**src/rtl/tinyalu_stim_gen_if.sv**
```systemverilog
// TinyALU bus between the stimulus generator (master) and the ALU (slave).
// Handshake: the master raises start with stable A/B/op and holds it until done=1; result is valid only in a cycle with done=1.
interface tinyalu_stim_gen_if #(
  parameter int unsigned DATA_W = 8
);
  logic [DATA_W-1:0]   A;
  logic [DATA_W-1:0]   B;
  logic [2:0]          op;
  logic                start;
  logic                done;
  logic [2*DATA_W-1:0] result;

  modport master (output A, B, op, start, input done, result);
  modport slave  (input A, B, op, start, output done, result);
endinterface

```
**src/rtl/tinyalu_stim_gen.sv**
```systemverilog
// Constrained-random TinyALU bus master: LFSR-driven operands and opcodes, start/done handshake,
// built-in result predictor with transaction, mismatch and timeout accounting.
module tinyalu_stim_gen #(
  parameter int unsigned DATA_W    = 8,
  parameter int unsigned NUM_TXN   = 1000,
  parameter logic [31:0] SEED      = 32'hACE1,
  parameter bit          CORNER_EN = 1'b1,
  parameter int unsigned TIMEOUT   = 64
) (
  input  logic                clk,
  input  logic                reset,
  input  logic                enable,
  tinyalu_stim_gen_if.master  alu,
  output logic                busy,
  output logic                finished,
  output logic [31:0]         txn_count,
  output logic [15:0]         err_count,
  output logic                timeout_err,
  output logic [2:0]          state_dbg
);

  typedef enum logic [2:0] {
    S_IDLE  = 3'd0,
    S_GEN_A = 3'd1,
    S_GEN_B = 3'd2,
    S_DRIVE = 3'd3,
    S_WAIT  = 3'd4,
    S_NEXT  = 3'd5,
    S_FIN   = 3'd6
  } state_e;

  localparam logic [31:0] TAPS      = 32'h8020_0003;
  localparam logic [31:0] SEED_EFF  = (SEED == 32'd0) ? 32'd1 : SEED;
  localparam logic [31:0] NUM_TXN_W = 32'(NUM_TXN);
  localparam int unsigned WC_W      = $clog2(TIMEOUT + 2);
  localparam logic [WC_W-1:0] TIMEOUT_C = WC_W'(TIMEOUT);

  localparam logic [2:0] OP_NOP = 3'b000;
  localparam logic [2:0] OP_ADD = 3'b001;
  localparam logic [2:0] OP_AND = 3'b010;
  localparam logic [2:0] OP_XOR = 3'b011;
  localparam logic [2:0] OP_MUL = 3'b100;

  state_e              state, state_nxt;
  logic [31:0]         lfsr, lfsr_nxt;
  logic [1:0]          sel_b;
  logic [DATA_W-1:0]   a_q, b_q;
  logic [2:0]          op_q;
  logic [WC_W-1:0]     wait_cnt;
  logic [2*DATA_W-1:0] expected;
  logic [31:0]         txn_q;
  logic [15:0]         err_q;
  logic                to_q;

  logic lfsr_adv, load_a, load_b, txn_inc, err_inc, to_set, wait_clr, wait_inc;

  function automatic logic [2:0] map_op(input logic [2:0] choice);
    case (choice)
      3'b001, 3'b110: map_op = OP_ADD;
      3'b010:         map_op = OP_AND;
      3'b011, 3'b111: map_op = OP_XOR;
      3'b100:         map_op = OP_MUL;
      default:        map_op = OP_NOP;
    endcase
  endfunction

  // Selector 00/11 pins the operand to a corner value when corners are enabled.
  function automatic logic [DATA_W-1:0] pick_operand(input logic [1:0] sel,
                                                     input logic [DATA_W-1:0] raw);
    if (CORNER_EN && (sel == 2'b00))      pick_operand = '0;
    else if (CORNER_EN && (sel == 2'b11)) pick_operand = '1;
    else                                  pick_operand = raw;
  endfunction

  assign lfsr_nxt = lfsr[0] ? ((lfsr >> 1) ^ TAPS) : (lfsr >> 1);

  always_comb begin
    expected = '0;
    case (op_q)
      OP_ADD:  expected = {{DATA_W{1'b0}}, a_q} + {{DATA_W{1'b0}}, b_q};
      OP_AND:  expected = {{DATA_W{1'b0}}, a_q & b_q};
      OP_XOR:  expected = {{DATA_W{1'b0}}, a_q ^ b_q};
      OP_MUL:  expected = {{DATA_W{1'b0}}, a_q} * {{DATA_W{1'b0}}, b_q};
      default: expected = '0;
    endcase
  end

  always_ff @(posedge clk) begin
    if (reset) state <= S_IDLE;
    else       state <= state_nxt;
  end

  always_comb begin
    state_nxt = state;
    lfsr_adv  = 1'b0;
    load_a    = 1'b0;
    load_b    = 1'b0;
    txn_inc   = 1'b0;
    err_inc   = 1'b0;
    to_set    = 1'b0;
    wait_clr  = 1'b0;
    wait_inc  = 1'b0;
    case (state)
      S_IDLE: begin
        if (enable && (txn_q < NUM_TXN_W)) state_nxt = S_GEN_A;
      end
      S_GEN_A: begin
        lfsr_adv  = 1'b1;
        load_a    = 1'b1;
        state_nxt = S_GEN_B;
      end
      S_GEN_B: begin
        lfsr_adv  = 1'b1;
        load_b    = 1'b1;
        state_nxt = S_DRIVE;
      end
      S_DRIVE: begin
        // wait_cnt counts start-high cycles already completed; DRIVE is the first.
        wait_clr  = 1'b1;
        state_nxt = (op_q == OP_NOP) ? S_NEXT : S_WAIT;
      end
      S_WAIT: begin
        if (alu.done) begin
          err_inc   = (alu.result != expected);
          state_nxt = S_NEXT;
        end else if ((wait_cnt + WC_W'(1)) >= TIMEOUT_C) begin
          to_set    = 1'b1;
          err_inc   = 1'b1;
          state_nxt = S_NEXT;
        end else begin
          wait_inc = 1'b1;
        end
      end
      S_NEXT: begin
        txn_inc = 1'b1;
        if ((txn_q + 32'd1) == NUM_TXN_W) state_nxt = S_FIN;
        else if (enable)                  state_nxt = S_GEN_A;
        else                              state_nxt = S_IDLE;
      end
      S_FIN:   state_nxt = S_FIN;
      default: state_nxt = S_IDLE;
    endcase
  end

  always_ff @(posedge clk) begin
    if (reset) begin
      lfsr     <= SEED_EFF;
      sel_b    <= 2'b00;
      a_q      <= '0;
      b_q      <= '0;
      op_q     <= OP_NOP;
      wait_cnt <= '0;
      txn_q    <= '0;
      err_q    <= '0;
      to_q     <= 1'b0;
    end else begin
      if (lfsr_adv) lfsr <= lfsr_nxt;
      if (load_a) begin
        op_q  <= map_op(lfsr[2:0]);
        sel_b <= lfsr[6:5];
        a_q   <= pick_operand(lfsr[4:3], lfsr[7 +: DATA_W]);
      end
      if (load_b) b_q <= pick_operand(sel_b, lfsr[0 +: DATA_W]);
      if (wait_clr)      wait_cnt <= WC_W'(1);
      else if (wait_inc) wait_cnt <= wait_cnt + WC_W'(1);
      if (txn_inc) txn_q <= txn_q + 32'd1;
      if (err_inc && (err_q != 16'hFFFF)) err_q <= err_q + 16'd1;
      if (to_set) to_q <= 1'b1;
    end
  end

  assign alu.A       = a_q;
  assign alu.B       = b_q;
  assign alu.op      = op_q;
  assign alu.start   = (state == S_DRIVE) || (state == S_WAIT);
  assign busy        = (state != S_IDLE) && (state != S_FIN);
  assign finished    = (state == S_FIN);
  assign txn_count   = txn_q;
  assign err_count   = err_q;
  assign timeout_err = to_q;
  assign state_dbg   = state;

endmodule

```
**src/flat_wrapper.sv**
```systemverilog
// flat-port wrapper written by rule: the top's interface ports become plain ports
module tinyalu_stim_gen_flat 
#(
  parameter int unsigned DATA_W    = 8,
  parameter int unsigned NUM_TXN   = 1000,
  parameter logic [31:0] SEED      = 32'hACE1,
  parameter bit          CORNER_EN = 1'b1,
  parameter int unsigned TIMEOUT   = 64
)
  (clk, reset, enable, busy, finished, txn_count, err_count, timeout_err, state_dbg, alu_A, alu_B, alu_op, alu_start, alu_done, alu_result);
  tinyalu_stim_gen_if #(.DATA_W(DATA_W)) alu_i ();
  input  logic clk;
  input  logic reset;
  input  logic enable;
  output logic busy;
  output logic finished;
  output logic [31:0] txn_count;
  output logic [15:0] err_count;
  output logic timeout_err;
  output logic [2:0] state_dbg;
  output wire logic [$bits(alu_i.A)-1:0] alu_A;
  output wire logic [$bits(alu_i.B)-1:0] alu_B;
  output wire logic [$bits(alu_i.op)-1:0] alu_op;
  output wire logic [$bits(alu_i.start)-1:0] alu_start;
  input wire logic [$bits(alu_i.done)-1:0] alu_done;
  input wire logic [$bits(alu_i.result)-1:0] alu_result;
  assign alu_A = alu_i.A;
  assign alu_B = alu_i.B;
  assign alu_op = alu_i.op;
  assign alu_start = alu_i.start;
  assign alu_i.done = alu_done;
  assign alu_i.result = alu_result;
  tinyalu_stim_gen #(.DATA_W(DATA_W), .NUM_TXN(NUM_TXN), .SEED(SEED), .CORNER_EN(CORNER_EN), .TIMEOUT(TIMEOUT)) u_core (.clk(clk), .reset(reset), .enable(enable), .alu(alu_i), .busy(busy), .finished(finished), .txn_count(txn_count), .err_count(err_count), .timeout_err(timeout_err), .state_dbg(state_dbg));
endmodule
```
**config.mk**
```make
export PLATFORM = ihp-sg13g2
export DESIGN_NAME = tinyalu_stim_gen_flat
export DESIGN_NICKNAME = d
export VERILOG_FILES = /design/src/rtl/tinyalu_stim_gen_if.sv /design/src/rtl/tinyalu_stim_gen.sv /design/src/flat_wrapper.sv
export SDC_FILE = /design/constraint.sdc
export NUM_CORES = 1
export LEC_CHECK = 0
export BUFFER_PORTS_ARGS = -buffer_cell sg13g2_buf_2
export CORE_MARGIN = 25
export CORE_UTILIZATION = 55
export CTS_CLUSTER_SIZE = 8
export DETAILED_ROUTE_END_ITERATION = 6
export HOLD_SLACK_MARGIN = 0.15
export PLACE_DENSITY = 0.75
export SLEW_MARGIN = 20
export SYNTH_ARGS = -nofsm -noshare
export SYNTH_HDL_FRONTEND = slang
export SYNTH_SLANG_ARGS = --single-unit
```
**constraint.sdc**
```tcl
create_clock -name clk -period 3.9 [get_ports clk]
set_input_delay 0.78 -clock clk [delete_from_list [all_inputs] [get_ports clk]]
set_output_delay 0.78 -clock clk [all_outputs]
set_load 0.05 [all_outputs]
```
==> impl_metrics.env, run 1 <==
export IMPL_whs_endpoint="u_core.lfsr[25]"
export IMPL_core_region_area_um2=31720
export IMPL_globalRoute_totalOverflow=0
export IMPL_detail_route_wirelength_mm=36.12
export IMPL_nNetsFinal=1597
export IMPL_maxCapViolations=0
export IMPL_io_buffer_count=93
export IMPL_worstPathBufferInverterCount=3
export IMPL_delay_of_the_slowest_critical_path_stage_ns=0.27
export IMPL_launch_point_of_the_critical_path="u_core.alu.B[3]"
export IMPL_failing_checks="max-fanout violations"
export IMPL_yosysSeqAreaShare_pct=30.98
export IMPL_pre_cts_slack_ns=0.1260
export IMPL_clockBufferDepth=2
export IMPL_ant_nets=0
export IMPL_post_dp_cell_area_um2=19080
export IMPL_achievable_frequency_mhz=273.0
export IMPL_path_clk_slew_ns=0.03
export IMPL_vdd_ir_drop_max_mv=3.170
export IMPL_number_of_cells_on_the_worst_hold_path=2
export IMPL_worstSetupPathDepth=22
export IMPL_layout_setup_ws_ns=0.2370
export IMPL_outcome="finished with violations"
export IMPL_die_area_um2=52650
export IMPL_worst_hold_startpoint="u_core.lfsr[25]"
export IMPL_htree_num_levels=4
export IMPL_comb_power_share_pct=20.9
export IMPL_power_sequential_fraction_pct=51.2
export IMPL_yosys_register_bits=112
export IMPL_final_setup_viol_count=0
export IMPL_timing_final_max_slew_violations=0
export IMPL_grt_antenna_before_repair=0
export IMPL_report_final_hold_viol_count=0
export IMPL_highest_layer_used_for_signal_routing="Metal5"
export IMPL_critPathKind="reg2reg"
export IMPL_fillers=1819
export IMPL_cts_buffers=17
export IMPL_crit_chain="buf_1, a22oi_1, o21ai_1, xnor2_1, xnor2_1, or3_1, a22oi_1, o21ai_1, nand3b_1, nand4_1, nand3_1, nand2_2, xnor2_1, mux2_1, nor4_2, nand4_1, a221oi_1, buf_2, buf_4, a21oi_2, xnor2_1, nor2_1"
export IMPL_r2r_start="u_core.alu.B[3]"
export IMPL_cts_tree="built"
export IMPL_static_leakage_power_nw=802.7
export IMPL_critical_path_startpoint_type="register"
export IMPL_crit_fanout=8
export IMPL_core_rowCount=47
export IMPL_power_total_w=0.003321
export IMPL_metal3_layer_wire_length_in_the_routed_design_mm=14.82
export IMPL_worst_clock_skew_ns=0.003924
export IMPL_end_kind="register"
export IMPL_power_per_cell_area_nw_per_um2=166.4
export IMPL_clk_latency_ns=0.29
export IMPL_wl_metal4_mm=1.395
export IMPL_area_growth_synth_to_final_pct=12.70
export IMPL_metal2_routed_wirelength_after_detailed_routing_mm=19.90
export IMPL_synth_top_cell_area_share_pct=30.98
export IMPL_mapped_avg_cell_area_um2=13.07
export IMPL_synth_top_cells_by_area="sg13g2_dfrbpq_1 31%, sg13g2_xnor2_1 8.4%, sg13g2_nand2_1 7.8%, sg13g2_nor2_1 5.5%, sg13g2_o21ai_1 5.0%"
export IMPL_slew_headroom_pct=85.71
export IMPL_critPathArrivalTime_ns=3.83
export IMPL_slowest_stage="sg13g2_nand3_1"
export IMPL_vias=9521
export IMPL_synth_instances=1355
export IMPL_routedWlPerCell_um=22.93
export IMPL_final_layout_size_suffix_gt1_share_pct=9.587
export IMPL_reg2reg_depth=22
export IMPL_synthesis_yosys_warnings=1
export IMPL_rrSetupSlack_ns=0.24
export IMPL_drtPass1Iterations=4
export IMPL_post_route_min_period_ns=3.663
export IMPL_pwr_share_clk_pct=27.9
export IMPL_post_drt_via_cell_ratio=6.045
export IMPL_power_switching_w=0.0008175
export IMPL_drv_fanout=1
export IMPL_grt_pass1_wl_mm=57.26
export IMPL_syn_cell_area_um2=17710
export IMPL_start_util_pct=55.83
export IMPL_netlist_top_cell_by_area="sg13g2_dfrbpq_1"
export IMPL_height_of_the_die_um=229.5
export IMPL_grt_max_degree=17
export IMPL_cts_sinks=112
export IMPL_ios=94
export IMPL_worst_hold_path_type="reg2reg"
export IMPL_tap_cells=0
export IMPL_grt_pass1_vias=9249
export IMPL_synth_distinct_cells=38
export IMPL_globalplace_congestion=0.5272
export IMPL_drc_errors=0
export IMPL_worst_ep_required_ns=4.06
export IMPL_rr_endpoint="u_core.err_count[10]"
export IMPL_floorplan_die_width_um=229.5
export IMPL_drt_first_iter_violations=534
export IMPL_netSwitchingFraction_pct=24.61
export IMPL_insertedDiodeCount=0
export IMPL_globalRouteTotalUtil_pct=9.013
export IMPL_path_common_cell="sg13g2_xnor2_1"
export IMPL_cpLargestDelayFamily="simple AND/OR/NAND/NOR gates"
export IMPL_final_cycle_utilization_of_the_critical_path_pct=93.92
export IMPL_dp_hpwl_mm=29.13
export IMPL_post_route_cell_area_um2=19960
export IMPL_clock_root_buffer="sg13g2_buf_8"
export IMPL_combined_area_of_the_multi_input_logic_cells_um2=11020
export IMPL_area_sequential_um2=5487
export IMPL_worst_max_slew_pin_slew_ns=0.3582
export IMPL_internal_power_component_w=0.002503
cell usage in the layout, fill, tap and decap left out:
master,instances
sg13g2_a21o_1,20
sg13g2_a21oi_1,86
sg13g2_a21oi_2,14
sg13g2_a221oi_1,26
sg13g2_a22oi_1,33
sg13g2_and2_1,45
sg13g2_and2_2,2
sg13g2_and3_1,5
sg13g2_and4_1,7
sg13g2_buf_1,102
sg13g2_buf_16,16
sg13g2_buf_2,103
sg13g2_buf_4,2
sg13g2_buf_8,2
sg13g2_dfrbpq_1,112
sg13g2_inv_1,30
sg13g2_mux2_1,20
sg13g2_mux2_2,1
sg13g2_nand2_1,190
sg13g2_nand2_2,3
sg13g2_nand2b_1,29
sg13g2_nand3_1,64
sg13g2_nand3b_1,7
sg13g2_nand4_1,46
sg13g2_nor2_1,134
sg13g2_nor2_2,6
sg13g2_nor2b_1,22
sg13g2_nor2b_2,1
sg13g2_nor3_1,17
sg13g2_nor4_1,15
sg13g2_nor4_2,1
sg13g2_o21ai_1,98
sg13g2_or2_1,36
sg13g2_or3_1,10
sg13g2_or4_1,1
sg13g2_tiehi,112
sg13g2_xnor2_1,103
sg13g2_xor2_1,54
cells in the mapped netlist (all sizes together):
cell,count
tiehi,1
a221oi,26
nor3,17
or3,10
and3,5
inv,30
or2,36
nand3,64
nand2,193
a21o,20
xor2,54
and4,7
mux2,21
or4,1
xnor2,103
buf,116
a22oi,33
nor2b,23
nand3b,7
nand4,46
nand2b,29
and2,47
a21oi,100
dfrbpq,112
nor2,140
nor4,16
o21ai,98
registers in the layout, summed over array words and instances (netlist names):
| register | flops |
|---|---|
| u_core.state_dbg | 3 |
| u_core.alu.A | 8 |
| u_core.err_count | 16 |
| u_core.txn_count | 32 |
| u_core.wait_cnt | 7 |
| u_core.lfsr | 32 |
| u_core.alu.B | 8 |
| u_core.timeout_err | 1 |
| u_core.alu.op | 3 |
| u_core.sel_b | 2 |
worst register-to-register path, stage by stage, from the launching register on:
cell,delay (ns)
sg13g2_dfrbpq_1,0.23
sg13g2_buf_1,0.18
sg13g2_a22oi_1,0.13
sg13g2_o21ai_1,0.21
sg13g2_xnor2_1,0.16
sg13g2_xnor2_1,0.16
sg13g2_or3_1,0.19
sg13g2_a22oi_1,0.17
sg13g2_o21ai_1,0.11
sg13g2_nand3b_1,0.16
sg13g2_nand4_1,0.10
sg13g2_nand3_1,0.27
sg13g2_nand2_2,0.17
sg13g2_xnor2_1,0.13
sg13g2_mux2_1,0.19
sg13g2_nor4_2,0.14
sg13g2_nand4_1,0.14
sg13g2_a221oi_1,0.13
sg13g2_buf_2,0.16
sg13g2_buf_4,0.16
sg13g2_a21oi_2,0.07
sg13g2_xnor2_1,0.09
sg13g2_nor2_1,0.07
per-layer routing:
layer	up-vias	track usage, %
Metal2	4234	23.63
Metal3	263	13.30
Metal1	5022	-
Metal4	2	0.2613
Metal5	-	0
power by group through the flow:
stage / Clock [W] / Combinational [W] / Sequential (W)
finish: 0.000926 / 0.000693 / 0.00170
global route: 0.000983 / 0.000761 / 0.00171
global placement: 0 / 0.000668 / 0.00171
CTS: 0.000945 / 0.000681 / 0.00170
floorplan: 0 / 0.000505 / 0.00173
detailed placement: 0 / 0.000678 / 0.00172
repair_timing:
| item | CTS | global route |
|---|---|---|
| hold buffers | 0 | 0 |
| resized for setup | 0 | 6 |
| endpoints found under the setup margin | 0 | 16 |
| setup buffers | 0 | 15 |
worst max path at each step:
| stage | to | slack, ns |
|---|---|---|
| final | u_core.err_count[10] | 0.24 |
| after CTS | u_core.err_count[10] | 0.08 |
| after global routing | u_core.err_count[10] | -0.02 |
| after detailed placement | u_core.err_count[9] | 0.13 |
| after global placement | u_core.err_count[9] | 0.20 |
| after floorplan | u_core.err_count[8] | 0.61 |
through the flow:
step	std cells	setup TNS (ns)	util, %	hold WS, ns
final	1575	0	62.93	0.2933
after global routing	1575	-0.05539	62.93	0.3100
after CTS	1560	0	62.51	0.2913
after detailed placement	1543	0	60.15	0.2869
after global placement	1543	0	60.15	0.2841
after floorplan	1466	0	-	0.2714
logic make-up after synthesis:
logic type                Yosys count  share of synthesized area, %
AOI/OAI and AO/OA                 277                         16.16
muxes                              21                         2.162
xor gates and xnor gates          157                         12.87
DFF                               112                         30.98
and+or+nand+nor                   641                         31.02
buffers and inverters             146                         6.772
other                               1                       0.04098
area by class of cell:
class	instances	share of cell area, %
Tie cell	112	4.072
Clock buffer	17	3.754
Multi-Input combinational cell	1096	55.22
Sequential cell	112	27.49
Timing Repair Buffer	208	8.653
Inverter	30	0.8180
Power figures use the tool's default switching activity.
==> run 2: changes to the inputs <==
--- a/config.mk
+++ b/config.mk
@@ -6,6 +6,7 @@
 export NUM_CORES = 1
 export LEC_CHECK = 0
 export BUFFER_PORTS_ARGS = -buffer_cell sg13g2_buf_2
+export CORE_ASPECT_RATIO = 1.25
 export CORE_MARGIN = 25
 export CORE_UTILIZATION = 55
 export CTS_CLUSTER_SIZE = 8
==> constraint.sdc (replaced) <==
create_clock -name clk -period 3.9 [get_ports clk]
set_input_delay 0.195 -clock clk [delete_from_list [all_inputs] [get_ports clk]]
set_output_delay 0.195 -clock clk [all_outputs]
set_load 0.05 [all_outputs]
==> impl_metrics.env, run 2 (synthesis results as in run 1) <==
export IMPL_area_growth_synth_to_final_pct=13.71
export IMPL_final_layout_size_suffix_gt1_share_pct=10.23
export IMPL_netSwitchingFraction_pct=24.64
export IMPL_grt_metal3_usage_pct=11.90
export IMPL_outcome="finished with violations"
export IMPL_vdd_ir_drop_max_mv=6.335
export IMPL_power_per_cell_area_nw_per_um2=165.3
export IMPL_internal_power_component_w=0.002508
export IMPL_die_area_um2=52760
export IMPL_pre_cts_slack_ns=0.1200
export IMPL_cts_sinks=112
export IMPL_slew_headroom_pct=85.82
export IMPL_drc_errors=0
export IMPL_drt_first_iter_violations=770
export IMPL_vias=9679
export IMPL_maxCapViolations=0
export IMPL_post_drt_via_cell_ratio=6.072
export IMPL_worst_max_slew_pin_slew_ns=0.3556
export IMPL_worst_ep_required_ns=4.07
export IMPL_dp_hpwl_mm=29.01
export IMPL_core_rowCount=52
export IMPL_io_buffer_count=93
export IMPL_drv_fanout=1
export IMPL_ios=94
export IMPL_timing_final_max_slew_violations=0
export IMPL_height_of_the_die_um=250.6
export IMPL_globalplace_congestion=0.5319
export IMPL_power_sequential_fraction_pct=51.2
export IMPL_grt_pass1_vias=9096
export IMPL_layout_common_cells="189 x sg13g2_nand2_1, 133 x sg13g2_nor2_1, 112 x sg13g2_buf_1, 112 x sg13g2_tiehi, 110 x sg13g2_dfrbpq_1"
export IMPL_grt_antenna_before_repair=0
export IMPL_htree_num_levels=4
export IMPL_worst_clock_skew_ns=0.01414
export IMPL_routedWlPerCell_um=22.59
export IMPL_static_leakage_power_nw=788.0
export IMPL_cts_tree="built"
export IMPL_drtPass1Iterations=5
export IMPL_core_region_area_um2=31420
export IMPL_critical_path_startpoint_type="register"
export IMPL_path_clk_slew_ns=0.03
export IMPL_post_route_min_period_ns=3.596
export IMPL_fillers=1741
export IMPL_clockBufferDepth=2
export IMPL_final_setup_viol_count=0
export IMPL_ant_nets=0
export IMPL_comb_power_share_pct=20.7
export IMPL_pwr_share_clk_pct=28.1
export IMPL_grt_pass1_wl_mm=57.33
export IMPL_power_switching_w=0.0008201
export IMPL_total_placed_cells_including_tap_cells=1544
export IMPL_critPathKind="reg2reg"
export IMPL_globalRouteTotalUtil_pct=8.971
export IMPL_finalNonFillerCells=1594
export IMPL_layout_setup_ws_ns=0.3044
export IMPL_failing_checks="max-fanout violations"
export IMPL_metal4_usage_pct=0.5028
export IMPL_crit_fanout=8
export IMPL_cts_buffers=17
export IMPL_critPathArrivalTime_ns=3.77
export IMPL_tap_cells=0
export IMPL_clock_root_buffer="sg13g2_buf_8"
export IMPL_floorplan_die_width_um=210.5
export IMPL_final_cycle_utilization_of_the_critical_path_pct=92.19
export IMPL_clk_latency_ns=0.30
export IMPL_worst_hold_path_type="in2reg"
export IMPL_globalRoute_totalOverflow=0
export IMPL_gr_usage_metal2_pct=25.12
export IMPL_report_final_hold_viol_count=0
export IMPL_achievable_frequency_mhz=278.1
export IMPL_nNetsFinal=1616
export IMPL_postLayoutCoreUtil_pct=64.10
export IMPL_busiest_metal_layer_after_global_routing="Metal2"
export IMPL_detail_route_wirelength_mm=36.00
export IMPL_insertedDiodeCount=0
export IMPL_end_kind="register"
export IMPL_start_util_pct=56.38
export IMPL_final_common_cell="sg13g2_nand2_1"
export IMPL_grt_max_degree=17
-- run 2: changes by cell type in the layout (fill, tap and decap cells not counted), sizes merged --
cell         change
dlygate4sd3      +2
buf             +17
-- run 2: path summary, 6_finish.rpt --
path | start | endpoint | slack [ns] | cells after the start
setup / recovery | u_core.alu.B[5] | u_core.err_count[8] | 0.30 | 24
hold / removal | alu_done | u_core.timeout_err | 0.19 | 4
setup reg to reg | u_core.alu.B[5] | u_core.err_count[8] | 0.30 | 24
hold reg to reg | u_core.lfsr[18] | u_core.lfsr[18] | 0.29 | 2
-- run 2: power groups by stage --
stage          Combinational (W)  Sequential (W)  Clock [W]
6_report                0.000690         0.00170   0.000935
5_1_grt                 0.000763         0.00171   0.000991
4_1_cts                 0.000678         0.00170   0.000951
3_5_place_dp            0.000674         0.00172          0
3_3_place_gp            0.000665         0.00172          0
2_1_floorplan           0.000505         0.00173          0
-- run 2: timing repair --
item | CTS | global route
endpoints found under the hold margin | 5 | 0
setup buffers | 0 | 31
hold buffers | 2 | 0
endpoints found under the setup margin | 0 | 16
resized for setup | 0 | 13
-- run 2: routing by layer --
layer   vias up  wire length (um)  share of wire, %
Metal1     5062                 -                 -
Metal2     4274             19800                55
Metal3      339             13650                38
Metal4        4              2544               7.1
Metal5        -                12             0.033
-- run 2: worst max-delay path, cell delays in order (launching register included) --
cell,delay [ns]
sg13g2_dfrbpq_2,0.23
sg13g2_buf_2,0.15
sg13g2_buf_1,0.17
sg13g2_buf_1,0.12
sg13g2_nand4_1,0.12
sg13g2_o21ai_1,0.11
sg13g2_xnor2_1,0.14
sg13g2_xnor2_1,0.15
sg13g2_xnor2_1,0.13
sg13g2_xnor2_1,0.24
sg13g2_and2_1,0.16
sg13g2_or2_1,0.15
sg13g2_inv_1,0.10
sg13g2_mux2_1,0.13
sg13g2_o21ai_1,0.13
sg13g2_o21ai_1,0.08
sg13g2_mux2_1,0.13
sg13g2_nor4_2,0.16
sg13g2_nand4_1,0.17
sg13g2_a221oi_1,0.15
sg13g2_buf_4,0.17
sg13g2_buf_4,0.14
sg13g2_a21oi_2,0.07
sg13g2_xnor2_1,0.11
sg13g2_nor2_2,0.05
-- run 2: through the flow --
step | TNS (ns) | cell area (um2) | power [W] | hold WS, ns
4_1_cts | 0 | 19870 | 0.003332 | 0.1864
2_1_floorplan | 0 | 18520 | 0.002236 | 0.2714
6_report | 0 | 20140 | 0.003329 | 0.1876
5_1_grt | -0.1468 | 20140 | 0.003467 | 0.1950
3_3_place_gp | 0 | 19080 | 0.002381 | 0.2845
3_5_place_dp | 0 | 19080 | 0.002391 | 0.2882
-- run 2: area by class of cell --
type                       count  area [um2]  area share, %
clock buffer                  17       749.3          3.721
inverter                      30       163.3         0.8108
sequential                   112        5490          27.26
multi-input combinational   1096       11030          54.77
timing repair buffer         227        1892          9.396
tie                          112       812.9          4.036
==> run 3: changes to the inputs <==
--- a/config.mk
+++ b/config.mk
@@ -12,7 +12,7 @@
 export CTS_CLUSTER_SIZE = 8
 export DETAILED_ROUTE_END_ITERATION = 6
 export HOLD_SLACK_MARGIN = 0.15
-export PLACE_DENSITY = 0.75
+export PLACE_DENSITY = 0.84
 export SLEW_MARGIN = 20
 export SYNTH_ARGS = -nofsm -noshare
 export SYNTH_HDL_FRONTEND = slang
==> impl_metrics.env, run 3 (synthesis results as in run 1) <==
export IMPL_grt_pass1_vias=8985
export IMPL_ant_nets=0
export IMPL_core_rowCount=52
export IMPL_power_sequential_fraction_pct=51.3
export IMPL_grt_max_degree=17
export IMPL_worst_hold_path_type="in2reg"
export IMPL_static_leakage_power_nw=801.2
export IMPL_floorplan_die_width_um=210.5
export IMPL_cts_sinks=112
export IMPL_clock_root_buffer="sg13g2_buf_8"
export IMPL_clockBufferDepth=2
export IMPL_io_buffer_count=93
export IMPL_crit_fanout=8
export IMPL_globalRoute_totalOverflow=0
export IMPL_drc_errors=0
export IMPL_failing_checks="max-fanout violations"
export IMPL_delay_of_the_slowest_critical_path_stage_ns=0.29
export IMPL_maxCapViolations=0
export IMPL_core_region_area_um2=31420
export IMPL_drt_first_iter_violations=831
export IMPL_insertedDiodeCount=0
export IMPL_grt_pass1_wl_mm=58.13
export IMPL_internal_power_component_w=0.002502
export IMPL_critPathArrivalTime_ns=3.78
export IMPL_area_growth_synth_to_final_pct=12.87
export IMPL_cts_tree="built"
export IMPL_grt_antenna_before_repair=0
export IMPL_combined_area_of_the_multi_input_logic_cells_um2=11020
export IMPL_die_area_um2=52760
export IMPL_timing_final_max_slew_violations=0
export IMPL_post_drt_via_cell_ratio=6.216
export IMPL_path_clk_slew_ns=0.03
export IMPL_outcome="finished with violations"
export IMPL_globalplace_congestion=0.5316
export IMPL_netSwitchingFraction_pct=24.71
export IMPL_final_cycle_utilization_of_the_critical_path_pct=92.58
export IMPL_comb_power_share_pct=20.9
export IMPL_worst_max_slew_pin_slew_ns=0.3961
export IMPL_tap_cells=0
export IMPL_postLayoutCoreUtil_pct=63.63
export IMPL_area_sequential_um2=5487
export IMPL_power_total_w=0.003324
export IMPL_layout_setup_ws_ns=0.2892
export IMPL_fillers=1702
export IMPL_ios=94
export IMPL_dp_hpwl_mm=29.79
export IMPL_detail_route_wirelength_mm=36.90
export IMPL_setup_repair_after_global_routing_missed_its_margin="no"
export IMPL_drv_fanout=1
export IMPL_final_layout_size_suffix_gt1_share_pct=9.816
export IMPL_crit_chain="buf_1, buf_2, and2_1, xnor2_1, a21oi_1, o21ai_1, and4_1, nor2_1, and3_1, nor3_1, a21oi_1, nand4_1, nand4_1, nor4_1, nand4_1, a221oi_1, buf_2, buf_2, and2_2, or3_1, a21oi_2"
export IMPL_nNetsFinal=1601
export IMPL_final_common_cell="sg13g2_nand2_1"
export IMPL_htree_num_levels=4
export IMPL_achievable_frequency_mhz=276.9
export IMPL_cts_buffers=17
export IMPL_report_final_hold_viol_count=0
export IMPL_globalRouteTotalUtil_pct=9.126
export IMPL_slew_headroom_pct=84.20
export IMPL_post_route_min_period_ns=3.611
export IMPL_layout_common_cells="190 x sg13g2_nand2_1, 134 x sg13g2_nor2_1, 112 x sg13g2_dfrbpq_1, 112 x sg13g2_tiehi, 110 x sg13g2_buf_2"
export IMPL_start_util_pct=56.38
export IMPL_vias=9815
export IMPL_height_of_the_die_um=250.6
export IMPL_pre_cts_slack_ns=0.1371
export IMPL_slowest_stage="sg13g2_and4_1"
export IMPL_drtPass1Iterations=5
export IMPL_routedWlPerCell_um=23.37
export IMPL_power_switching_w=0.0008211
export IMPL_power_per_cell_area_nw_per_um2=166.3
export IMPL_final_setup_viol_count=0
export IMPL_worst_clock_skew_ns=0.006317
export IMPL_clk_latency_ns=0.30
export IMPL_critical_path_startpoint_type="register"
export IMPL_pwr_share_clk_pct=27.8
export IMPL_vdd_ir_drop_max_mv=10.31
export IMPL_worst_ep_required_ns=4.07
export IMPL_critPathKind="reg2reg"
export IMPL_setup_tns_ns=0
export IMPL_end_kind="register"
-- run 3: cell count changes in the layout (fill, tap and decap cells not counted) --
cell	previous run	this run
sg13g2_nand2_2	4	3
sg13g2_nor2_1	133	134
sg13g2_buf_4	4	0
sg13g2_nand2_1	189	190
sg13g2_buf_2	109	110
sg13g2_nor2_2	7	6
sg13g2_buf_1	112	100
sg13g2_dfrbpq_1	110	112
sg13g2_and2_2	3	2
sg13g2_and2_1	44	45
sg13g2_dfrbpq_2	2	0
-- run 3: final timing paths --
| check | startpoint | slack, ns | endpoint | cells after the start |
|---|---|---|---|---|
| worst max-delay path | u_core.alu.B[5] | 0.29 | u_core.err_count[15] | 21 |
| worst min-delay path | alu_done | 0.17 | u_core.timeout_err | 4 |
| worst max register to register | u_core.alu.B[5] | 0.29 | u_core.err_count[15] | 21 |
| worst min register to register | u_core.lfsr[30] | 0.30 | u_core.lfsr[30] | 2 |
-- run 3: per-stage QoR --
step           instances  area [um2]  hold slack (ns)
2_1_floorplan       1466       18520           0.2714
3_3_place_gp        1539       19040           0.2815
3_5_place_dp        1539       19040           0.2874
4_1_cts             1558       19820           0.1581
5_1_grt             1579       19990           0.1812
6_report            1579       19990           0.1687
-- run 3: layer usage --
metal | routed length, um | vias up | share of wire, % | GRT usage, %
Metal1 | - | 5029 | - | -
Metal2 | 20680 | 4326 | 56 | 26.36
Metal3 | 13320 | 457 | 36 | 11.55
Metal4 | 2874 | 3 | 7.8 | 0.4274
Metal5 | 27 | - | 0.073 | 0
-- run 3: final cells by class --
cell class | count | share of cell area (%)
inverter | 30 | 0.8168
multi-input combinational | 1096 | 55.14
sequential | 112 | 27.45
tie | 112 | 4.066
clock buffer | 17 | 3.748
timing repair buffer | 212 | 8.786
-- run 3: power groups by stage --
stage | Clock [W] | Combinational, W | Sequential (W)
after global placement | 0 | 0.000662 | 0.00172
after CTS | 0.000936 | 0.000683 | 0.00170
final | 0.000925 | 0.000694 | 0.00170
after detailed placement | 0 | 0.000677 | 0.00172
after floorplan | 0 | 0.000505 | 0.00173
after global routing | 0.000972 | 0.000763 | 0.00171
-- run 3: timing repair --
action                                 CTS  global route
resized for setup                        0             4
setup buffers                            0            21
hold buffers                             2             0
setup endpoints to repair                0            16
endpoints found under the hold margin    6             0
-- run 3: critical path, delay by kind of cell (launching register included) --
kind	cells	cell delay [ns]
flip-flops	1	0.24
AND/OR/NAND/NOR	11	1.70
buffers and inverters	4	0.63
XOR/XNOR	1	0.23
AO/OA/AOI/OAI	5	0.66
